## config.mk

```make
export PLATFORM = asap7
export DESIGN_NAME = anim_sprite_bitmap
export DESIGN_NICKNAME = d
export VERILOG_FILES = /design/src/rtl/anim_sprite_bitmap.sv
export SDC_FILE = /design/constraint.sdc
export NUM_CORES = 1
export LEC_CHECK = 0
export BUFFER_PORTS_ARGS = -buffer_cell BUFx2_ASAP7_75t_R
export CAP_MARGIN = 20
export CELL_PAD_IN_SITES_DETAIL_PLACEMENT = 1
export CELL_PAD_IN_SITES_GLOBAL_PLACEMENT = 1
export CORE_MARGIN = 1.5
export CORE_UTILIZATION = 35
export CORNER = TC
export DETAILED_ROUTE_END_ITERATION = 12
export PLACE_DENSITY = 0.88
export SETUP_SLACK_MARGIN = 20.0
export SLEW_MARGIN = 20
export SYNTH_ARGS = -nofsm -noshare
export SYNTH_HDL_FRONTEND = slang
export SYNTH_SLANG_ARGS = --single-unit
```

## constraint.sdc

```tcl
# times in ps, capacitances in fF
create_clock -name clk -period 214 [get_ports clk]
set_input_delay 42.8 -clock clk [delete_from_list [all_inputs] [get_ports clk]]
set_output_delay 42.8 -clock clk [all_outputs]
set_load 3 [all_outputs]
```

## src/rtl/anim_sprite_bitmap.sv

```systemverilog
// Animated sprite bitmap: per-pixel frame ROM lookup with mirroring, a 4x4 hit-edge grid,
// and an IDLE/RUN/DONE animation sequencer stepped by startOfFrame.
module anim_sprite_bitmap #(
  parameter int         OBJECT_X_BITS        = 5,
  parameter int         OBJECT_Y_BITS        = 5,
  parameter int         NUM_FRAMES           = 4,
  parameter int         FRAME_HOLD           = 4,
  parameter int         LOOP                 = 1,
  parameter logic [7:0] TRANSPARENT_ENCODING = 8'hFF,
  parameter             MEM_INIT_FILE        = "",
  localparam int        FW = (NUM_FRAMES > 1) ? $clog2(NUM_FRAMES) : 1
) (
  input  logic          clk,
  input  logic          resetN,
  input  logic [10:0]   pixelX,
  input  logic [10:0]   pixelY,
  input  logic          objectExists,
  input  logic          startOfFrame,
  input  logic          animStart,
  input  logic          animStop,
  input  logic          mirrorX,
  output logic          drawingRequest,
  output logic [7:0]    RGBout,
  output logic [3:0]    HitEdgeCode,
  output logic [FW-1:0] frameIndex,
  output logic          animBusy,
  output logic          animDone
);

  localparam int W  = 1 << OBJECT_X_BITS;
  localparam int H  = 1 << OBJECT_Y_BITS;
  localparam int HW = (FRAME_HOLD > 1) ? $clog2(FRAME_HOLD) : 1;

  typedef enum logic [1:0] {IDLE, RUN, DONE} state_t;

  typedef struct packed {
    logic [7:0] rgb;
    logic [3:0] hit;
  } pix_t;

  state_t          state, state_nxt;
  logic [FW-1:0]   frame_nxt;
  logic [HW-1:0]   hold_cnt, hold_nxt;
  logic            done_q, done_nxt;

  // ---------------- animation sequencer ----------------
  always_ff @(posedge clk or negedge resetN) begin
    if (!resetN) begin
      state      <= IDLE;
      frameIndex <= '0;
      hold_cnt   <= '0;
      done_q     <= 1'b0;
    end else begin
      state      <= state_nxt;
      frameIndex <= frame_nxt;
      hold_cnt   <= hold_nxt;
      done_q     <= done_nxt;
    end
  end

  // animStop beats animStart, which beats startOfFrame
  always_comb begin
    state_nxt = state;
    frame_nxt = frameIndex;
    hold_nxt  = hold_cnt;
    done_nxt  = 1'b0;
    if (animStop) begin
      state_nxt = IDLE;
      frame_nxt = '0;
      hold_nxt  = '0;
    end else if (animStart) begin
      state_nxt = RUN;
      frame_nxt = '0;
      hold_nxt  = '0;
    end else if (state == RUN && startOfFrame) begin
      if (hold_cnt == HW'(FRAME_HOLD - 1)) begin
        hold_nxt = '0;
        if (frameIndex == FW'(NUM_FRAMES - 1)) begin
          if (LOOP != 0) begin
            frame_nxt = '0;
          end else begin
            state_nxt = DONE;
            done_nxt  = 1'b1;
          end
        end else begin
          frame_nxt = frameIndex + FW'(1);
        end
      end else begin
        hold_nxt = hold_cnt + HW'(1);
      end
    end
  end

  always_comb begin
    animBusy = (state == RUN);
    animDone = done_q;
  end

  // ---------------- pixel path ----------------
  logic                     in_range;
  logic [OBJECT_X_BITS-1:0] xe;
  logic [OBJECT_Y_BITS-1:0] yr;
  logic [7:0]               rom_pix;
  logic [1:0]               col, row;
  pix_t                     pix_d, pix_q;

  // For in-range columns W-1-x is the bitwise complement of x
  assign xe       = pixelX[OBJECT_X_BITS-1:0] ^ {OBJECT_X_BITS{mirrorX}};
  assign yr       = pixelY[OBJECT_Y_BITS-1:0];
  assign in_range = objectExists && (int'(pixelX) < W) && (int'(pixelY) < H);
  assign col      = xe[OBJECT_X_BITS-1 -: 2];
  assign row      = yr[OBJECT_Y_BITS-1 -: 2];

  generate
    if (MEM_INIT_FILE == "") begin : g_pattern
      logic [1:0] f2;
      logic [2:0] y3, x3;
      assign f2      = 2'(frameIndex);
      assign y3      = 3'(yr);
      assign x3      = 3'(xe);
      assign rom_pix = {f2, y3, x3};
    end else begin : g_rom
      (* ram_init_file = MEM_INIT_FILE *) logic [7:0] rom [NUM_FRAMES*W*H];
      assign rom_pix = rom[(int'(frameIndex) * H + int'(yr)) * W + int'(xe)];
    end
  endgenerate

  always_comb begin
    pix_d.rgb = TRANSPARENT_ENCODING;
    pix_d.hit = 4'b0000;
    if (in_range) begin
      pix_d.rgb = rom_pix;
      pix_d.hit = {col == 2'd0, row == 2'd0, col == 2'd3, row == 2'd3};
    end
  end

  always_ff @(posedge clk or negedge resetN) begin
    if (!resetN) begin
      pix_q.rgb <= TRANSPARENT_ENCODING;
      pix_q.hit <= 4'b0000;
    end else begin
      pix_q <= pix_d;
    end
  end

  assign RGBout         = pix_q.rgb;
  assign HitEdgeCode    = pix_q.hit;
  assign drawingRequest = (pix_q.rgb != TRANSPARENT_ENCODING);

endmodule

```

Word-level counts from Yosys, hierarchy flattened
Cells that the tools add are included.

storage, ports and cells
  word-level logic and storage cells = 37
  bits in registers = 18
  output and inout bits = 17

operators by class
  bitwise logic cells = 1
  reduce and logical (&&, ||, !) cells = 9
  equal/unequal tests = 6
  mux-type cells = 12
  $add $sub $neg = 2
  order comparisons = 2

operators by type and width
  operator             count
  $lt 11x6->1 const B  2
  $mux 2               11
  $mux 12              1
  $eq 2x2->1 const B   4
  $ne 8x8->1 const B   1
  $reduce_bool 3->1    2
  $xor 5x5->5          1
  $add 2x1->2 const B  2
  $logic_not 2->1      2
  $logic_and 1x1->1    3
  $eq 2x1->1 const B   1
  $reduce_and 2->1     1
  $reduce_bool 2->1    1

Depth between registers and ports, before layout
Gate-level depths: netlist (run 1).

  depth after elaboration = 6
  gate-level depth with buffers = 5

Worst setup path after synthesis (run 1)
OpenSTA, ideal clock, no wires.

  path type = input-to-reg
  start point = input port pixelY[10]
  end point = register pix_q, in the netlist HitEdgeCode[2]
  stages = 5
  library setup time = 19.7 ps
  data required time = 194.3 ps
  arrival time = 181.9 ps
  slack = 12.4 ps
  cells stage by stage = OR3x1 > OR5x1 > BUFx6f > NOR2x2 > AND3x2

RTL lines
  what                  line  text
  start, declared       16    input logic [10:0] pixelY,
  end signal, assigned  142   pix_q <= pix_d;
  end, declared         105   pix_t pix_d, pix_q;

Worst setup path after layout (run 1)
  start point = register pix_q, in the netlist RGBout[0]
  end point = output port drawingRequest

between the ends
  word-level cells in the longest chain between the ends = 1

RTL lines
  what           line  text
  $ne 8x8->1     148   assign drawingRequest = (pix_q.rgb != TRANSPARENT_ENCODING);
  end, declared  22    output logic drawingRequest,

Every way passes these cells.

==> impl_metrics.yaml, run 1 <==
status:
  run_status: "complete, but fails checks"
  violations: "negative setup slack"
detailed_routing:
  drc: 0
  drt-vias-per-instance: 4.907
  first_pass_iters: 2
  num_vias: 952
  wl_per_cell_um: 1.546
  drt_wl_total_um: 300
  first_iter_violations: 6
  final_antenna_net_count: 0
logic_synthesis:
  synth.avg_cell_area_sq_um: 0.1440
  syn_inst: 82
  syn_area_sq_um: 11.81
  ys_types: 20
  ys_warn_count: 1
  synth_seq_area_share_pct: 54.57
  ys_seq_elements: 17
global_routing:
  busiest_layer: "M3"
  track_usage_pct: 4.547
  grt_pass1_vias: 986
  use_m2_pct: 7.422
  grt_pass1_wl_um: 440
  grt_overflow: 0
  use_m4_pct: 1.901
  grt_max_degree: 18
  m3_usage_pct: 9.051
cells_and_area:
  final_area_sq_um: 17.93
  diodes: 0
  layout-drive-gt1-share_pct: 47.37
  nets: 182
  areaGrowthSynthToFinish_pct: 51.85
pwr:
  ir_drop_mv: 4.056
  p_leak_nw: 14.78
  p_per_area_nw_per_um2: 7667
  p_total_mw: 0.1375
sta:
  relSlewSlack_pct: 73.54
  hold_viol: 0
  slew_viol_final: 0
  skew_ps: 3.981
  whs_ps: 1.463
  post-route-period-util_pct: 117.4
  min_period_ps: 251.2
  rsz0062_at_grt: "yes"
  final-setup-viol-count: 1
  tightest_slew_ps: 84.69
  max_freq_mhz: 3982
  setup_ws_ps: -37.15
clock_tree:
  cts_htree_levels: 1
  cts_hold_buf: 0
  numCtsBuffers: 3
  clk_pin_slew_worst_paths_ps: 29
  cts.sinks: 17
  clk_latency_ps: 44
  cts_tree: "done"
  clock_path_buffers: 2
  cts-root-buf: "BUFx2"
critical_path:
  crit_required_ps: 171
  reg2reg_setup_slack_ps: 1
  cp-start-kind: "flip-flop"
  arrival_ps: 208
  reg2reg_to: "frameIndex[1]"
  endpoint_kind: "output port"
  cp_max_fo: 2
  rr_startpoint: "frameIndex[0]"
  r2r_cells: 4
  path_class: "flip-flop to output port"
die:
  die_w_um: 8.808
  die_y_um: 8.808
  initial_core_util_pct: 36.05
  die_area_sq_um: 77.58
  io_pins: 46
  coreArea_sq_um: 32.76
  core.rowCount: 21
place:
  portBuffers: 44
  globalplace.congestion: 0.4803
  placed_area_sq_um: 16.81
  dpl.hpwl_um: 249.3
worst_hold_path:
  hp-class: "primary input to asynchronous set/reset pin"
flow_run:
  cap_violations: 0
-- worst max-delay path by stage --
stage	from	end	slack [ps]	cells past startpoint
2_1_floorplan	pixelY[10]	HitEdgeCode[2]	20	5
3_3_place_gp	pixelY[10]	RGBout[6]	11	5
3_5_place_dp	pixelY[10]	RGBout[6]	8	5
4_1_cts	RGBout[0]	drawingRequest	-39	3
5_1_grt	RGBout[0]	drawingRequest	-47	3
6_report	RGBout[0]	drawingRequest	-37	3
-- Yosys cell counts --
cell,n,area share (%)
NOR2x1,2,1.5
NOR2x2,1,1.2
BUFx2,1,0.62
BUFx6f,1,1.2
AND2x2,4,3.0
OR4x1,2,1.7
BUFx3,1,0.74
TIEHIx1,1,0.37
TIELOx1,1,0.37
AND3x1,4,3.0
OAI21x1,2,2.0
XOR2x2,4,5.4
OR5x1,3,3.0
OA21x2,1,0.86
INVx1,21,7.8
XNOR2x2,1,1.4
AND3x2,2,1.7
DFFASRHQNx1,17,55
OR3x1,11,8.1
AO21x1,2,1.5
-- registers in the layout (all words and copies together), names as in the netlist --
signal       cells
state            1
hold_cnt         2
RGBout           8
HitEdgeCode      4
frameIndex       2
-- routing by layer --
metal  wire length [um]  vias to the layer above
M7                    0                        -
M6                    0                        0
M5                   31                        0
M4                   31                       28
M3                  141                       63
M2                   95                      485
M1                    -                      376
-- worst max-delay path: stages, from the launching register on --
cell	delay (ps)
DFFASRHQNx1	65
OR4x1	40
OR5x1	38
BUFx3	23
-- layout make-up --
class / instances / area, sq um
multi-input cells: 39 / 4.053
fillers: 259 / 14.83
repair buffers: 53 / 4.184
well taps: 42 / 1.225
inverters: 21 / 0.9477
tie cells: 18 / 0.7873
flip-flops and latches: 17 / 6.444
clock buffers: 4 / 0.2916
-- where the power goes --
part	leakage, nW	switching [mW]	internal [mW]
registers	2.95	0.000557	0.0660
clock network	0.273	0.0276	0.0191
logic	11.6	0.0117	0.0126
total	14.8	0.0399	0.0976
-- layout by cell type, fill, tap and decap left out --
cell and n:
OR4x1 2, BUFx2 39, XNOR2x2 1, XOR2x2 4
TIELOx1 1, BUFx6f 1, BUFx3 17, AO21x1 2
TIEHIx1 17, OAI21x1 2, DFFASRHQNx1 17, OR5x1 3
OR3x1 11, NOR2x1 2, INVx2 2, AND3x2 2
AND3x1 4, NOR2x2 1, AND2x2 4, OA21x2 1
INVx1 19
-- cells by family (layout without fill, tap and decap cells) --
kind of cell	Yosys count	in the layout	synth area share, %
xor+xnor	5	5	6.790
flops	17	17	54.57
compound gates	5	5	4.321
simple gates	29	29	23.21
other cells	2	18	0.7407
buf+inv	24	78	10.37
-- stage by stage --
stage | instances | worst slack [ps] | TNS, ps | utilization (%)
6_report | 194 | -37.15 | -37.15 | 54.74
5_1_grt | 194 | -46.66 | -48.24 | 54.74
4_1_cts | 191 | -38.80 | -38.80 | 53.45
3_5_place_dp | 183 | 7.928 | 0 | 51.31
3_3_place_gp | 183 | 11.00 | 0 | 51.31
2_1_floorplan | 98 | 20.12 | 0 | -
-- timing repair --
| action | in CTS | in global routing |
|---|---|---|
| setup endpoints to repair | 5 | 11 |
| pin swaps | 3 | 1 |
| hold endpoints to repair | 0 | 0 |
| resized for setup | 4 | 8 |
| setup buffers | 4 | 3 |
Note: power is estimated with default switching activity, not from simulation.
==> run 2: changes to the inputs <==
ABC_AREA = 1   (was unset)
CORE_UTILIZATION = 39   (was 35)
PLACE_DENSITY = 0.89   (was 0.88)
==> impl_metrics.yaml, run 2 <==
status:
  run_status: "complete, but fails checks"
  violations: "negative setup slack"
detailed_routing:
  drc: 0
  first_pass_iters: 5
  first_iter_violations: 22
  num_vias: 1066
  wl_per_cell_um: 1.528
  drt_wl_total_um: 333
  wl_m2_um: 92
  drt-vias-per-instance: 4.890
  wl_m3_um: 186
  final_antenna_net_count: 0
  wl_m4_um: 27
logic_synthesis:
  ys_seq_elements: 17
  synth_seq_area_share_pct: 40.89
  synth_top_area_share_pct: 40.89
  synth_area_leaders: "DFFASRHQNx1 41%, NAND3x1 9.2%, INVx1 5.8%"
  synth_most_common_cell: "INVx1"
  synth_commonest_cells: "21 x INVx1, 17 x DFFASRHQNx1, 10 x NOR2x1"
  ys_types: 26
  synthFlopType: "DFFASRHQNx1"
  syn_inst: 106
  async_flop_share_pct: 100.0
  ys_warn_count: 1
  syn_area_sq_um: 15.76
  synth.avg_cell_area_sq_um: 0.1487
  synth_top_area_cell: "DFFASRHQNx1"
flow_run:
  cap_violations: 0
critical_path:
  endpoint_kind: "output port"
  cp_max_fo: 2
  arrival_ps: 184
  path_class: "flip-flop to output port"
  reg2reg_setup_slack_ps: 27
  cp-start-kind: "flip-flop"
  critPathSlowestCell: "DFFASRHQNx1"
  path_buf_inv: 2
  crit_path_cell_trace: "INVx1, AND4x1, NAND2x1, BUFx3"
  critPathTopFamily: "flip-flops"
  crit_required_ps: 171
  cpPeakStageDelay_ps: 59
die:
  die_area_sq_um: 87.55
  io_pins: 46
  core.rowCount: 23
  die_w_um: 9.357
  die_y_um: 9.357
  initial_core_util_pct: 40.17
  coreArea_sq_um: 39.23
global_routing:
  grt_overflow: 0
  grt_pass1_vias: 1191
  track_usage_pct: 5.109
  grt_max_degree: 18
  grt_pass1_wl_um: 559
cells_and_area:
  diodes: 0
  layout-drive-gt1-share_pct: 43.60
  seq_area_sq_um: 6.444
  largest_reg_flops: 8
  multi_input_area_sq_um: 7.946
  most-common-layout-cells: "43 x BUFx2, 21 x INVx1, 17 x DFFASRHQNx1, 17 x TIEHIx1, 10 x NOR2x1"
  final_area_sq_um: 21.56
  n_fill_cell: 296
  final_common_cell: "BUFx2"
  nets: 202
  areaGrowthSynthToFinish_pct: 36.82
  finish.utilization_pct: 54.96
sta:
  post-route-period-util_pct: 106.1
  relSlewSlack_pct: 65.35
  max_freq_mhz: 4406
  skew_ps: 3.571
  min_period_ps: 227.0
  tightest_slew_ps: 110.9
  slew_viol_final: 0
  hold_viol: 0
  rsz0062_at_grt: "yes"
  setup_ws_ps: -12.97
  fin_setup_tns_ps: -12.97
  final-setup-viol-count: 1
place:
  globalplace.congestion: 0.4779
  placed_area_sq_um: 20.70
  portBuffers: 44
  dpl.hpwl_um: 302.4
  place_ws_ps: 34.42
clock_tree:
  cts-root-buf: "BUFx2"
  clk_latency_ps: 44
  cts.sinks: 17
  cts_hold_buf: 0
  cts_htree_levels: 1
  clk_pin_slew_worst_paths_ps: 29
  clock_path_buffers: 2
  cts_tree: "done"
  numCtsBuffers: 3
pwr:
  p_leak_nw: 15.15
  p_total_mw: 0.1661
  p_per_area_nw_per_um2: 7701
  ir_drop_mv: 2.862
worst_hold_path:
  hp-class: "primary input to asynchronous set/reset pin"
==> run 2: cell count changes in the layout (fill, tap and decap cells not counted), sizes merged, moves of 5 or more <==
cell   before  now
OR3        11    0
AND3        6    1
NOR2        3   15
NAND3       0   10
NOR3        0    5
NAND2       0   11
==> run 2: final cells by class <==
type                       count  area share, %
timing repair buffer          49          17.51
tie                           18          3.651
inverter                      22          4.530
sequential                    17          29.89
clock buffer                   4          1.352
multi-input combinational     62          36.85
tap                           46          6.220
==> run 2: worst reg2reg max path, stage delays in order (launching register included) <==
cell	delay, ps
DFFASRHQNx1	71
BUFx3	26
NOR2x1	22
NAND2x2	18
AND2x2	26
NOR2x2	10
==> run 2: path summary, 6_finish.rpt <==
kind	start	endpoint	depth (start not counted)
setup reg to reg	state[0]	frameIndex[0]	5
setup / recovery	RGBout[3]	drawingRequest	4
hold / removal	resetN	frameIndex[0]	1
max in group asynchronous	resetN	RGBout[1]	1
min in group clk	pixelY[1]	RGBout[4]	3
hold reg to reg	hold_cnt[1]	hold_cnt[1]	1
==> run 2: layer usage <==
metal	part of all wire (%)	vias up	GRT usage [%]
M7	0	-	0
M6	0	0	0
M5	8.1	0	3.430
M4	8.1	26	2.143
M3	56	67	11.44
M2	28	547	7.896
M1	-	426	-
==> run 2: cell families (layout without fill, tap and decap cells) <==
family          after synthesis  count (layout)  share of synthesized area (%)
xor+xnor                      8               8                          8.326
flops                        17              17                          40.89
compound gates                6               6                          4.163
simple gates                 48              48                          37.93
other cells                   2              18                         0.5550
buf+inv                      25              75                          8.141
==> run 2: per-stage QoR <==
| step | cells | hold slack, ps |
|---|---|---|
| 2_1_floorplan | 122 | 16.13 |
| 3_3_place_gp | 209 | 55.63 |
| 3_5_place_dp | 209 | 56.75 |
| 4_1_cts | 217 | 2.304 |
| 5_1_grt | 218 | 0.8522 |
| 6_report | 218 | 3.010 |
==> run 2: power by group <==
| group | leakage (nW) | internal [mW] | switching [mW] | total [mW] |
|---|---|---|---|---|
| sequential | 2.97 | 0.0710 | 0.00318 | 0.0742 |
| clock | 0.273 | 0.0191 | 0.0279 | 0.0470 |
| combinational | 11.9 | 0.0207 | 0.0242 | 0.0449 |
==> run 2: what timing repair did <==
item / CTS / global route
gates resized for setup: 4 / 2
setup buffers: 4 / 1
pin swaps: 2 / 0
endpoints found under the hold margin: 0 / 0
endpoints found under the setup margin: 4 / 7
